<file path="src/rtl/joysplitter_scheduler_if.sv">
// joysplitter_scheduler_if: joystick port bundle between the splitter scheduler and its host
interface joysplitter_scheduler_if;
  logic       enable;
  logic [5:0] db9_in;
  logic       joy_sel;
  logic [5:0] joy1_out;
  logic [5:0] joy2_out;
  logic       sample_strobe;
  modport master (output enable, db9_in, input joy_sel, joy1_out, joy2_out, sample_strobe);
  modport slave (input enable, db9_in, output joy_sel, joy1_out, joy2_out, sample_strobe);
endinterface

</file>
<file path="src/rtl/joysplitter_scheduler.sv">
// joysplitter_scheduler: time-multiplexes one DB9 port between two joysticks with settle, sample and debounce
module joysplitter_scheduler #(
  parameter int PERIOD = 28000,
  parameter int SETTLE = 56
) (
  input  logic                    clk,
  input  logic                    rst,
  joysplitter_scheduler_if.slave  bus
);
  localparam int CW = $clog2(PERIOD);
  localparam logic [5:0] IDLE = 6'h3F;
  typedef enum logic [1:0] {S_SETTLE, S_SAMPLE, S_HOLD} state_t;
  state_t state_q, state_d;
  logic [CW-1:0] cnt_q, cnt_d;
  logic slot_q, slot_d;
  logic [5:0] sync1_q, sync2_q;
  logic [5:0] prev0_q, prev0_d, prev1_q, prev1_d;
  logic [5:0] joy1_q, joy1_d, joy2_q, joy2_d;
  logic strobe_q, strobe_d;
  logic abort, wrap, smp;
  assign bus.joy_sel = slot_q;
  assign bus.joy1_out = joy1_q;
  assign bus.joy2_out = joy2_q;
  assign bus.sample_strobe = strobe_q;
  // two-flop synchronizer for the asynchronous DB9 lines
  always_ff @(posedge clk or posedge rst)
    if (rst) {sync2_q, sync1_q} <= {IDLE, IDLE};
    else {sync2_q, sync1_q} <= {sync1_q, bus.db9_in};
  // slot phase, counter and debounce registers
  always_ff @(posedge clk or posedge rst)
    if (rst) begin
      state_q <= S_SETTLE;
      cnt_q <= '0;
      slot_q <= 1'b0;
      prev0_q <= IDLE;
      prev1_q <= IDLE;
      joy1_q <= IDLE;
      joy2_q <= IDLE;
      strobe_q <= 1'b0;
    end else begin
      state_q <= state_d;
      cnt_q <= cnt_d;
      slot_q <= slot_d;
      prev0_q <= prev0_d;
      prev1_q <= prev1_d;
      joy1_q <= joy1_d;
      joy2_q <= joy2_d;
      strobe_q <= strobe_d;
    end
  // disabling while on joystick 2 restarts slot 0 at once and drops any pending sample
  always_comb begin
    abort = !bus.enable && slot_q;
    wrap = cnt_q == CW'(PERIOD - 1);
    smp = (state_q == S_SAMPLE) && !abort;
    cnt_d = (abort || wrap) ? '0 : cnt_q + CW'(1);
    slot_d = abort ? 1'b0 : wrap ? (bus.enable && !slot_q) : slot_q;
    state_d = (cnt_d < CW'(SETTLE)) ? S_SETTLE : (cnt_d == CW'(SETTLE)) ? S_SAMPLE : S_HOLD;
    prev0_d = (smp && !slot_q) ? sync2_q : prev0_q;
    prev1_d = !bus.enable ? IDLE : (smp && slot_q) ? sync2_q : prev1_q;
    joy1_d = (smp && !slot_q && sync2_q == prev0_q) ? sync2_q : joy1_q;
    joy2_d = !bus.enable ? IDLE : (smp && slot_q && sync2_q == prev1_q) ? sync2_q : joy2_q;
    strobe_d = smp;
  end
endmodule

</file>
<file path="src/flat_wrapper.sv">
// flat-port wrapper written by rule: the top's interface ports become plain ports
module joysplitter_scheduler_flat 
#(
  parameter int PERIOD = 28000,
  parameter int SETTLE = 56
)
  (clk, rst, bus_enable, bus_db9_in, bus_joy_sel, bus_joy1_out, bus_joy2_out, bus_sample_strobe);
  joysplitter_scheduler_if bus_i ();
  input  logic clk;
  input  logic rst;
  input wire logic [$bits(bus_i.enable)-1:0] bus_enable;
  input wire logic [$bits(bus_i.db9_in)-1:0] bus_db9_in;
  output wire logic [$bits(bus_i.joy_sel)-1:0] bus_joy_sel;
  output wire logic [$bits(bus_i.joy1_out)-1:0] bus_joy1_out;
  output wire logic [$bits(bus_i.joy2_out)-1:0] bus_joy2_out;
  output wire logic [$bits(bus_i.sample_strobe)-1:0] bus_sample_strobe;
  assign bus_i.enable = bus_enable;
  assign bus_i.db9_in = bus_db9_in;
  assign bus_joy_sel = bus_i.joy_sel;
  assign bus_joy1_out = bus_i.joy1_out;
  assign bus_joy2_out = bus_i.joy2_out;
  assign bus_sample_strobe = bus_i.sample_strobe;
  joysplitter_scheduler #(.PERIOD(PERIOD), .SETTLE(SETTLE)) u_core (.clk(clk), .rst(rst), .bus(bus_i));
endmodule
</file>
<file path="config.mk">
export PLATFORM = asap7
export DESIGN_NAME = joysplitter_scheduler_flat
export DESIGN_NICKNAME = d
export VERILOG_FILES = /design/src/rtl/joysplitter_scheduler_if.sv /design/src/rtl/joysplitter_scheduler.sv /design/src/flat_wrapper.sv
export SDC_FILE = /design/constraint.sdc
export NUM_CORES = 1
export LEC_CHECK = 0
export ABC_AREA = 1
export BUFFER_PORTS_ARGS = -buffer_cell BUFx4_ASAP7_75t_R
export CAP_MARGIN = 40
export CORE_UTILIZATION = 55
export CORNER = BC
export CTS_CLUSTER_DIAMETER = 5
export DETAILED_ROUTE_END_ITERATION = 10
export PLACE_DENSITY = 0.78
export SYNTH_ARGS = -nofsm -noshare
export SYNTH_HDL_FRONTEND = slang
export SYNTH_SLANG_ARGS = --single-unit
</file>
<file path="constraint.sdc">
# times in ps, capacitances in fF
create_clock -name clk -period 560 [get_ports clk]
set_input_delay 112 -clock clk [delete_from_list [all_inputs] [get_ports clk]]
set_output_delay 112 -clock clk [all_outputs]
set_load 2 [all_outputs]
</file>
# --- After elaboration in Yosys (flattened, before gate mapping) ---
# Cells that the tools add are included.
# W data, S select, Z words.
word_totals:
  out_inout_bits: 14
  wordCells: 40
  register_bits: 55
classes:
  addsub: 1
  reduce_logical: 12
  eq_ne: 7
  magnitude_cmp: 1
  muxes: 9
ops:
  columns: ["cell", "count"]
  rows:
  - ["$mux W6", 4]
  - ["$add A15 B1 Y15 const B", 1]
  - ["$eq A15 B15 Y1 const B", 1]
  - ["$eq A15 B6 Y1 const B", 1]
  - ["$lt A15 B6 Y1 const B", 1]
  - ["$mux W15", 1]
  - ["$eq A6 B6 Y1", 2]
  - ["$logic_and A1 B1 Y1", 7]
  - ["$mux W2", 2]
  - ["$ne A2 B1 Y1 const B", 2]
  - ["$logic_not A1 Y1", 3]
  - ["$eq A2 B1 Y1 const B", 1]
  - ["$mux W1", 2]
  - ["$reduce_bool A2 Y1", 1]
  - ["$logic_or A1 B1 Y1", 1]

# --- Depth between registers and ports, before layout ---
# Gate-level depths: netlist of run 1.
depth:
  word_depth: 8
  ltp_mapped: 11
  mapped_depth_nobuf: 11

# --- Worst setup path after synthesis of run 1 ---
# OpenSTA, ideal clock, no wires.
synth_timing:
  kind: "input to register"
  start: "input bus_enable"
  end: "register u_core.state_q[1]"
  arrival_time_ps: 249.9
  n_path_buf: 3
  t_required_ps: 545.1
  path_stages: 9
  setup_ps: 14.9
  slack_ps: 295.2
  cell_sequence: "BUFx2 -> NOR2x1 -> AOI21x1 -> BUFx6f -> BUFx6f -> OAI21x1 -> NAND3x1 -> NOR2x1 -> NOR2x2"
synth_between:
  elab_chain_cells: 7
synth_rtl:
  columns: ["item", "line", "source"]
  rows:
  - ["from (decl)", "flat_wrapper.sv:11", "input wire logic [$bits(bus_i.enable)-1:0] bus_enable;"]
  - ["$logic_not A1 Y1 (*)", "joysplitter_scheduler.sv:52", "abort = !bus.enable && slot_q;"]
  - ["$logic_and A1 B1 Y1 (*)", "joysplitter_scheduler.sv:52", null]
  - ["$logic_or A1 B1 Y1 (*)", "joysplitter_scheduler.sv:55", "cnt_d = (abort || wrap) ? '0 : cnt_q + CW'(1);"]
  - ["$mux W15 (*)", "joysplitter_scheduler.sv:55", null]
  - ["parallel branches: the longest is 2 deep, another holds $lt A15 B6 Y1", null, null]
  - ["$mux W2 (*)", "joysplitter_scheduler.sv:57", "state_d = (cnt_d < CW'(SETTLE)) ? S_SETTLE : (cnt_d == CW'(SETTLE)) ? S_SAMPLE : S_HOLD;"]
  - ["named net u_core.state_d[1]", "joysplitter_scheduler.sv:13", "state_t state_q, state_d;"]
  - ["to (signal assigned)", "joysplitter_scheduler.sv:41", "state_q <= state_d;"]
  - ["to (decl)", "joysplitter_scheduler.sv:13", null]
# Mark *: on every way through the listed nets, which the timed path passes.
# A chain may end at the register's enable or synchronous reset.

# --- Worst setup path after layout of run 1 ---
layout_timing:
  start: "register u_core.slot_q, in the netlist u_core.bus.joy_sel"
  end: "output bus_joy_sel"
layout_rtl:
  columns: ["item", "line", "source"]
  rows:
  - ["from (decl)", "joysplitter_scheduler.sv:15", "logic slot_q, slot_d;"]
  - ["from (signal assigned)", "joysplitter_scheduler.sv:43", "slot_q <= slot_d;"]
  - ["to (decl)", "flat_wrapper.sv:13", "output wire logic [$bits(bus_i.joy_sel)-1:0] bus_joy_sel;"]
# No word-level cell between the ends.

==> results.cfg, run 1 <==
[status]
status = completed

[worst_setup_path]
cp_cell_sequence = INVx1 -> BUFx4
path_buf_inv = 2
critPathSlowestCell = DFFASRHQNx1
worstPathArrival_ps = 152
path_depth = 2
path_delay_family = flip-flops
rr_worst_depth = 10
required_ps = 448
crit_fanout = 6
crit_path_end_kind = output pin
worstSetupPathType = flip-flop to output pin
start_kind = flip-flop
slowest_delay_ps = 58

[timing]
clock.fmax_ghz = 3.79
finalSetupTns_ps = 0
slew_headroom = 0.555
hold_violations = 0
slew_viol_final = 0
setup_viol = 0
period_needed_ps = 264
rsz0062_at_grt = false
fin_crit_sh = 0.472
holdWs_ps = 27.9
clock_skew_ps = 6.07
tightest_slew_ps = 142

[logic_synthesis]
ys_types = 29
synth_area_leaders = DFFASRHQNx1 48%, NOR2x1 9.4%, NAND2x1 6.2%, INVx1 4.7%, AOI21x1 4.3%
ys_seq_area_frac = 0.476
netlist_area_um2 = 43.8
ys_warn_count = 1
syn_avg_cell_area_um2 = 0.146
yosysTopAreaCell = DFFASRHQNx1
synth_top_area_frac = 0.476
ys_ff_latch = 55
synthCells = 300

[routing]
drtIter0Drc = 48
drt_wl_total_um = 630
drc = 0
first_pass_iters = 2
wl_per_cell_um = 1.44
ant_nets = 0
routed_via_density = 5.81
vias = 2549

[floorplanning]
fp.coreArea_um2 = 76.5
fp.dieW_um = 10.9
die_area_um2 = 119
die_h_um = 10.9
io_pins = 23
initial_core_util = 0.572
std_cell_rows = 32

[power]
p_seq_frac = 0.549
swShare = 0.333
peakVddDrop_v = 0.00127
clockPowerShare = 0.326
power_density_mw_per_mm2 = 3990
p_switching_w = 0.0000671
intPower_w = 0.000135
p_leak_nw = 25.4
comb_power_share = 0.124

[place]
dp_hpwl_um = 505
gp_congestion = 0.524
io_buffers = 22

[cts]
clockBufferDepth = 2
cts-hold-fix-buffers = 0
clk_pin_slew_ps = 39
cts_buffers = 5
cts_tree = done
htreeDepth = 2
cts_sinks = 55
cts_setup_buffers = 0
cts_resized = 0
cts-root-buf = BUFx2
clk_latency_ps = 45

[grt]
grt_max_degree = 33
grt_pass1_wl_um = 1100
gr-total-overflow = 0
grtUsageTotal = 0.0688
grt_pass1_vias = 2479

[hold_path]
holdPathStages = 1
hp-class = flip-flop to flip-flop

[finish]
antenna-diode-count = 0
fillers = 404
mostFrequentLayoutCells = 55 x DFFASRHQNx1, 55 x TIEHIx1, 47 x NOR2x1
nets = 383
syn_to_final_growth_pct = 15.5
drive_above_1_share = 0.205

[job]
max_cap_violations = 0
worst register-to-register path, stage delays in order, from the launching register on:
cell,delay (ps)
DFFASRHQNx1,58
NOR2x2,22
NAND2x2,24
NOR2x2,14
AOI21x1,40
INVx2,27
AOI21x1,21
NOR2x2,11
NAND2x1,10
NOR2x1,12
NOR2x2,8
metal layers:
metal | vias to the layer above | GRT usage | routed length (um) | part of all wire
M3 | 104 | 0.149 | 351 | 0.56
M4 | 23 | 0.0160 | 37 | 0.059
M5 | 0 | 0.0210 | 20 | 0.032
M2 | 1417 | 0.149 | 220 | 0.35
M6 | 0 | 0 | 0 | 0
M1 | 1005 | - | - | -
M7 | - | 0 | 0 | 0
state kept, by name, summed over array words and instances, names as in the netlist:
| register | cells |
|---|---|
| u_core.bus.joy_sel | 1 |
| u_core.sync1_q | 6 |
| u_core.prev1_q | 6 |
| u_core.bus.joy1_out | 6 |
| u_core.cnt_q | 15 |
| u_core.prev0_q | 6 |
| u_core.sync2_q | 6 |
| u_core.bus.joy2_out | 6 |
| u_core.bus.sample_strobe | 1 |
| u_core.state_q | 2 |
synth_stat cells (all sizes together):
cell type and instances:
NAND3 3, BUF 11, AO21 17, AND2 12
AO22 1, XNOR2 7, DFFASRHQN 55, XOR2 12
TIEHI 1, NOR2 53, OAI21 7, INV 48
AOI21 16, OR5 1, NAND2 33, OA21 4
NOR3 8, OR2 1, OAI22 1, OR4 1
AND5 1, AND3 7
stage by stage:
step / util / std cells / worst slack, ps / power (W) / area (um2)
finish: 0.661 / 439 / 296 / 0.000202 / 50.6
global route: 0.661 / 439 / 288 / 0.000208 / 50.6
CTS: 0.661 / 439 / 295 / 0.000203 / 50.6
detailed placement: 0.651 / 431 / 263 / 0.000139 / 49.8
global placement: 0.644 / 429 / 234 / 0.000138 / 49.3
floorplan: - / 354 / 262 / 0.000135 / 46.2
cell families (layout without fill, tap and decap cells):
kind of cell	Yosys count	count (layout)	share of synthesized area
xor+xnor	19	19	0.0699
buf+inv	59	80	0.0706
other cells	1	55	0.000999
simple gates	120	120	0.272
flops	55	55	0.476
compound gates	46	46	0.111
path summary, 6_finish.rpt:
check,start,endpoint,slack [ps]
worst max-delay path,u_core.bus.joy_sel$_DFFE_PP0P_,bus_joy_sel,296
worst min-delay path,u_core.sync1_q[2]$_DFF_PP1_,u_core.sync2_q[2]$_DFF_PP1_,28
min in group asynchronous,rst,u_core.cnt_q[2]$_DFF_PP0_,91
max in group asynchronous,rst,u_core.prev1_q[0]$_DFFE_PP1P_,380
worst min register to register,u_core.sync1_q[2]$_DFF_PP1_,u_core.sync2_q[2]$_DFF_PP1_,28
worst max register to register,u_core.cnt_q[0]$_DFF_PP0_,u_core.state_q[1]$_DFF_PP0_,301
power by group through the flow:
stage | Sequential, W | Combinational [W] | Clock, W
2_1_floorplan | 0.000113 | 0.0000222 | 0
3_3_place_gp | 0.000114 | 0.0000236 | 0
3_5_place_dp | 0.000114 | 0.0000250 | 0
4_1_cts | 0.000111 | 0.0000250 | 0.0000675
5_1_grt | 0.000111 | 0.0000264 | 0.0000707
6_report | 0.000111 | 0.0000251 | 0.0000658
area by class of cell:
type / count / area (um2) / area share
sequential: 55 / 20.8 / 0.412
multi-input combinational: 185 / 19.8 / 0.392
timing repair buffer: 24 / 2.71 / 0.0536
tie: 55 / 2.41 / 0.0475
inverter: 48 / 2.13 / 0.0421
tap: 64 / 1.87 / 0.0369
clock buffer: 6 / 0.437 / 0.00864
clock inverter: 2 / 0.394 / 0.00778
Power figures use the tool's default switching activity.
==> run 2, diff against run 1 <==
==> constraint.sdc (replaced) <==
# times in ps, capacitances in fF
create_clock -name clk -period 270 [get_ports clk]
set_input_delay 54 -clock clk [delete_from_list [all_inputs] [get_ports clk]]
set_output_delay 54 -clock clk [all_outputs]
set_load 2 [all_outputs]
==> run 2 against run 1 <==
- register-to-register slack lost 270 ps
- critical path depth rose by 7
- worst setup slack lost 270 ps
- design area is essentially flat
- clock skew is 0.55 ps higher
- wire length increased by 2.2%
- die area is the same
- sequential cell count is the same
- largest cell class unchanged
==> results.cfg, run 2 (same netlist as run 1, synthesis figures left out) <==
[status]
status = completed

[routing]
drt_wl_total_um = 644
vias = 2545
drtIter0Drc = 56
first_pass_iters = 2
wl_per_cell_um = 1.46
drc = 0
ant_nets = 0
routed_via_density = 5.77

[power]
power_density_mw_per_mm2 = 8500
p_leak_nw = 25.3
peakVddDrop_v = 0.00349

[timing]
slew_headroom = 0.754
clock.fmax_ghz = 4.11
hold_violations = 0
period_needed_ps = 243
tightest_slew_ps = 78.8
finalSetupTns_ps = 0
holdWs_ps = 7.22
slew_viol_final = 0
rsz0062_at_grt = false
setup_viol = 0
fin_crit_sh = 0.902
clock_skew_ps = 6.62

[job]
max_cap_violations = 0

[place]
post-place-cells = 433
dp_hpwl_um = 519
gp_congestion = 0.530
io_buffers = 22

[grt]
grtUsageTotal = 0.0694
grt_max_degree = 27
gr-total-overflow = 0
grt_pass1_wl_um = 1100
grt_pass1_vias = 2495

[cts]
cts_buffers = 5
clockBufferDepth = 2
cts_setup_buffers = 0
htreeDepth = 2
cts_sinks = 55
cts_tree = done
clk_latency_ps = 46
clk_pin_slew_ps = 42
cts-root-buf = BUFx2
cts_resized = 0
cts-hold-fix-buffers = 0

[worst_setup_path]
crit_fanout = 16
crit_path_end_kind = flip-flop
start_kind = flip-flop
worstSetupPathType = flip-flop to flip-flop
rr_worst_depth = 9
worstPathArrival_ps = 277
required_ps = 304

[floorplanning]
std_cell_rows = 32
initial_core_util = 0.572
die_h_um = 10.9
io_pins = 23
fp.coreArea_um2 = 76.5
die_area_um2 = 119
fp.dieW_um = 10.9

[finish]
mostFrequentLayoutCells = 55 x DFFASRHQNx1, 55 x TIEHIx1, 47 x NOR2x1
fin_cells = 441
drive_above_1_share = 0.210
regMostFlops = u_core.cnt_q
largest_register_ffs = 15
utilization = 0.662
syn_to_final_growth_pct = 15.6
antenna-diode-count = 0
nets = 385
fillers = 397

[hold_path]
hp-class = primary input to flip-flop
holdPathStages = 1
## run 2: cell types whose count changed in the layout (fill, tap and decap cells not counted), sizes merged
cell  before  now
BUF       30   31
INV       49   50
## run 2: final timing paths
path | slack, ps | end | from
setup / recovery | 27 | u_core.state_q[1]$_DFF_PP0_ | u_core.cnt_q[0]$_DFF_PP0_
hold / removal | 7 | u_core.sync1_q[2]$_DFF_PP1_ | bus_db9_in[2]
setup reg to reg | 27 | u_core.state_q[1]$_DFF_PP0_ | u_core.cnt_q[0]$_DFF_PP0_
hold reg to reg | 27 | u_core.sync2_q[0]$_DFF_PP1_ | u_core.sync1_q[0]$_DFF_PP1_
max in group asynchronous | 181 | u_core.prev0_q[2]$_DFFE_PP1P_ | rst
min in group asynchronous | 16 | u_core.cnt_q[1]$_DFF_PP0_ | rst
## run 2: area by class of cell
type                       instances  area (um2)  area share
clock inverter                     3       0.554      0.0109
sequential                        55        20.8       0.412
tap                               64        1.87      0.0369
timing repair buffer              26        2.65      0.0524
inverter                          48        2.13      0.0420
tie                               55        2.41      0.0475
multi-input combinational        185        19.8       0.391
clock buffer                       5       0.365     0.00720
## run 2: critical path, cell delays in order (launching register included)
cell         delay (ps)
DFFASRHQNx1          58
NOR2x2               21
NAND2x2              23
NOR2x2               13
AOI21x1              23
BUFx3                34
OAI21x1              14
NAND2x1              16
NOR3x1               17
NOR2x2                8
## run 2: metal layers
metal / GRT usage / routed length [um] / part of all wire
M2: 0.142 / 233 / 0.36
M3: 0.160 / 361 / 0.56
M4: 0.0133 / 31 / 0.048
M5: 0.0204 / 17 / 0.026
M6: 0 / 0 / 0
M7: 0 / 0 / 0
## run 2: report_power, final
group | internal (W) | switching, W | total, W
sequential | 0.000221 | 0.00000888 | 0.000230
clock | 0.0000384 | 0.000111 | 0.000149
combinational | 0.0000210 | 0.0000302 | 0.0000512
total | 0.000280 | 0.000150 | 0.000430
## run 2: per-stage QoR
stage / total power [W] / instance area, um2 / setup WS, ps
after floorplan: 0.000280 / 46.2 / 29.8
after global placement: 0.000287 / 49.7 / 38.9
after detailed placement: 0.000287 / 49.7 / 34.5
after CTS: 0.000433 / 50.6 / 28.7
after global routing: 0.000444 / 50.6 / 19.1
final: 0.000430 / 50.6 / 26.6
==> run 3, diff against run 2 <==
--- a/config.mk
+++ b/config.mk
@@ -8,6 +8,7 @@
 export ABC_AREA = 1
 export BUFFER_PORTS_ARGS = -buffer_cell BUFx4_ASAP7_75t_R
 export CAP_MARGIN = 40
+export CORE_MARGIN = 0.5
 export CORE_UTILIZATION = 55
 export CORNER = BC
 export CTS_CLUSTER_DIAMETER = 5
==> constraint.sdc (replaced) <==
# times in ps, capacitances in fF
create_clock -name clk -period 270 [get_ports clk]
set_input_delay 40.5 -clock clk [delete_from_list [all_inputs] [get_ports clk]]
set_output_delay 40.5 -clock clk [all_outputs]
set_load 2 [all_outputs]
==> run 3 against run 2 <==
- design area grew 1.5%
- wire length shrank 3.9%
- clock skew grew 1.1 ps
- power is 1.4% higher
- largest power group unchanged
==> results.cfg, run 3 (same netlist as run 1, synthesis figures left out) <==
[status]
status = completed

[finish]
largest_register_ffs = 15
drive_above_1_share = 0.224
nets = 392
syn_to_final_growth_pct = 17.3
antenna-diode-count = 0
regMostFlops = u_core.cnt_q
mostFrequentLayoutCells = 55 x DFFASRHQNx1, 55 x TIEHIx1, 47 x NOR2x1
fin_cells = 448

[cts]
cts_tree = done
cts_setup_buffers = 0
cts_sinks = 55
cts-root-buf = BUFx2
cts_buffers = 5
clk_pin_slew_ps = 46
cts_resized = 0
clockBufferDepth = 2
htreeDepth = 2
clk_latency_ps = 47

[grt]
grtUsageTotal = 0.0842
gr-usage-m3 = 0.184
grt_max_degree = 24
grt_pass1_vias = 2386
grt_busiest_layer = M3
m4_usage = 0.0166
grt_use_m2 = 0.184
grt_pass1_wl_um = 1060
gr-total-overflow = 0

[power]
comb_power_share = 0.122
peakVddDrop_v = 0.00301
clockPowerShare = 0.352
p_leak_nw = 25.8
power_density_mw_per_mm2 = 8490
p_switching_w = 0.000153
swShare = 0.351
p_seq_frac = 0.526
intPower_w = 0.000283

[floorplanning]
die_area_um2 = 98.5
fp.dieW_um = 9.92
die_h_um = 9.92
std_cell_rows = 32
fp.coreArea_um2 = 76.5
io_pins = 23
initial_core_util = 0.572

[routing]
routed_via_density = 5.64
wl_per_cell_um = 1.38
drt_wl_total_um = 619
drtIter0Drc = 29
ant_nets = 0
first_pass_iters = 4
vias = 2527
drc = 0

[timing]
rsz0062_at_grt = false
finalSetupTns_ps = 0
tightest_slew_ps = 78.2
setup_viol = 0
hold_violations = 0
fin_crit_sh = 0.877
clock.fmax_ghz = 4.22
clock_skew_ps = 7.72
slew_viol_final = 0
period_needed_ps = 237
slew_headroom = 0.756

[job]
max_cap_violations = 0

[place]
dp_hpwl_um = 487
post-place-cells = 433
gp_congestion = 0.535
io_buffers = 22

[worst_setup_path]
path_delay_family = simple AND/OR/NAND/NOR gates
cp_cell_sequence = NOR2x2 -> NAND2x2 -> NOR2x2 -> AOI21x1 -> BUFx6f -> OAI21x1 -> NAND2x1 -> NOR3x1 -> NOR2x2
cpMostUsedCell = NOR2x2
critPathSlowestCell = DFFASRHQNx1
path_buf_inv = 1
required_ps = 302
crit_fanout = 16
worstPathArrival_ps = 269
slowest_delay_ps = 59
crit_path_end_kind = flip-flop
worstSetupPathType = flip-flop to flip-flop
start_kind = flip-flop

[hold_path]
hp-class = primary input to flip-flop
## run 3: cell count changes in the layout (fill, tap and decap cells not counted), sizes merged
cell	delta
INV	-1
CKINVDC	+1
BUF	+7
## run 3: power by group through the flow
stage	registers, W	clock network, W	logic [W]
global route	0.000231	0.000165	0.0000563
finish	0.000230	0.000153	0.0000533
detailed placement	0.000236	0	0.0000509
CTS	0.000230	0.000157	0.0000529
global placement	0.000236	0	0.0000507
floorplan	0.000234	0	0.0000461
## run 3: path summary, 6_finish.rpt
kind                                        startpoint                            end  slack [ps]  cells after the start
max                          u_core.cnt_q[2]$_DFF_PP0_    u_core.state_q[1]$_DFF_PP0_          33                      9
max in group asynchronous                          rst  u_core.prev1_q[0]$_DFFE_PP1P_         178                      4
max reg2reg                  u_core.cnt_q[2]$_DFF_PP0_    u_core.state_q[1]$_DFF_PP0_          33                      9
min                                      bus_db9_in[2]    u_core.sync1_q[2]$_DFF_PP1_           3                      2
min reg2reg                u_core.sync1_q[4]$_DFF_PP1_    u_core.sync2_q[4]$_DFF_PP1_          26                      1
min in group asynchronous                          rst      u_core.cnt_q[2]$_DFF_PP0_          13                      3
## run 3: metrics by stage
step	cell area (um2)	utilization	setup slack, ps	total power [W]	hold WS [ps]
CTS	51.3	0.671	37.1	0.000439	1.10
floorplan	46.2	-	43.3	0.000280	30.5
global placement	49.8	0.651	44.5	0.000287	31.3
detailed placement	49.8	0.651	42.2	0.000287	31.2
finish	51.4	0.672	33.1	0.000437	3.16
global route	51.4	0.672	26.2	0.000452	0.0770
## run 3: metal layers
layer / vias to the layer above / part of all wire / routed length [um]
M1: 1023 / - / -
M2: 1393 / 0.37 / 226
M3: 87 / 0.56 / 344
M4: 24 / 0.048 / 30
M5: 0 / 0.027 / 17
M6: 0 / 0 / 0
M7: - / 0 / 0
## run 3: area by class of cell
class | instances | area [um2]
clock inverter | 3 | 0.744
inverter | 48 | 2.13
tap | 64 | 1.87
multi-input combinational | 185 | 19.8
clock buffer | 5 | 0.365
timing repair buffer | 33 | 3.22
sequential | 55 | 20.8
tie | 55 | 2.41
fill | 397 | 25.1
## run 3: repair_timing
| action | CTS | global route |
|---|---|---|
| hold endpoints to repair | 6 | 1 |
| setup endpoints to repair | 0 | 0 |
| hold buffers | 6 | 1 |
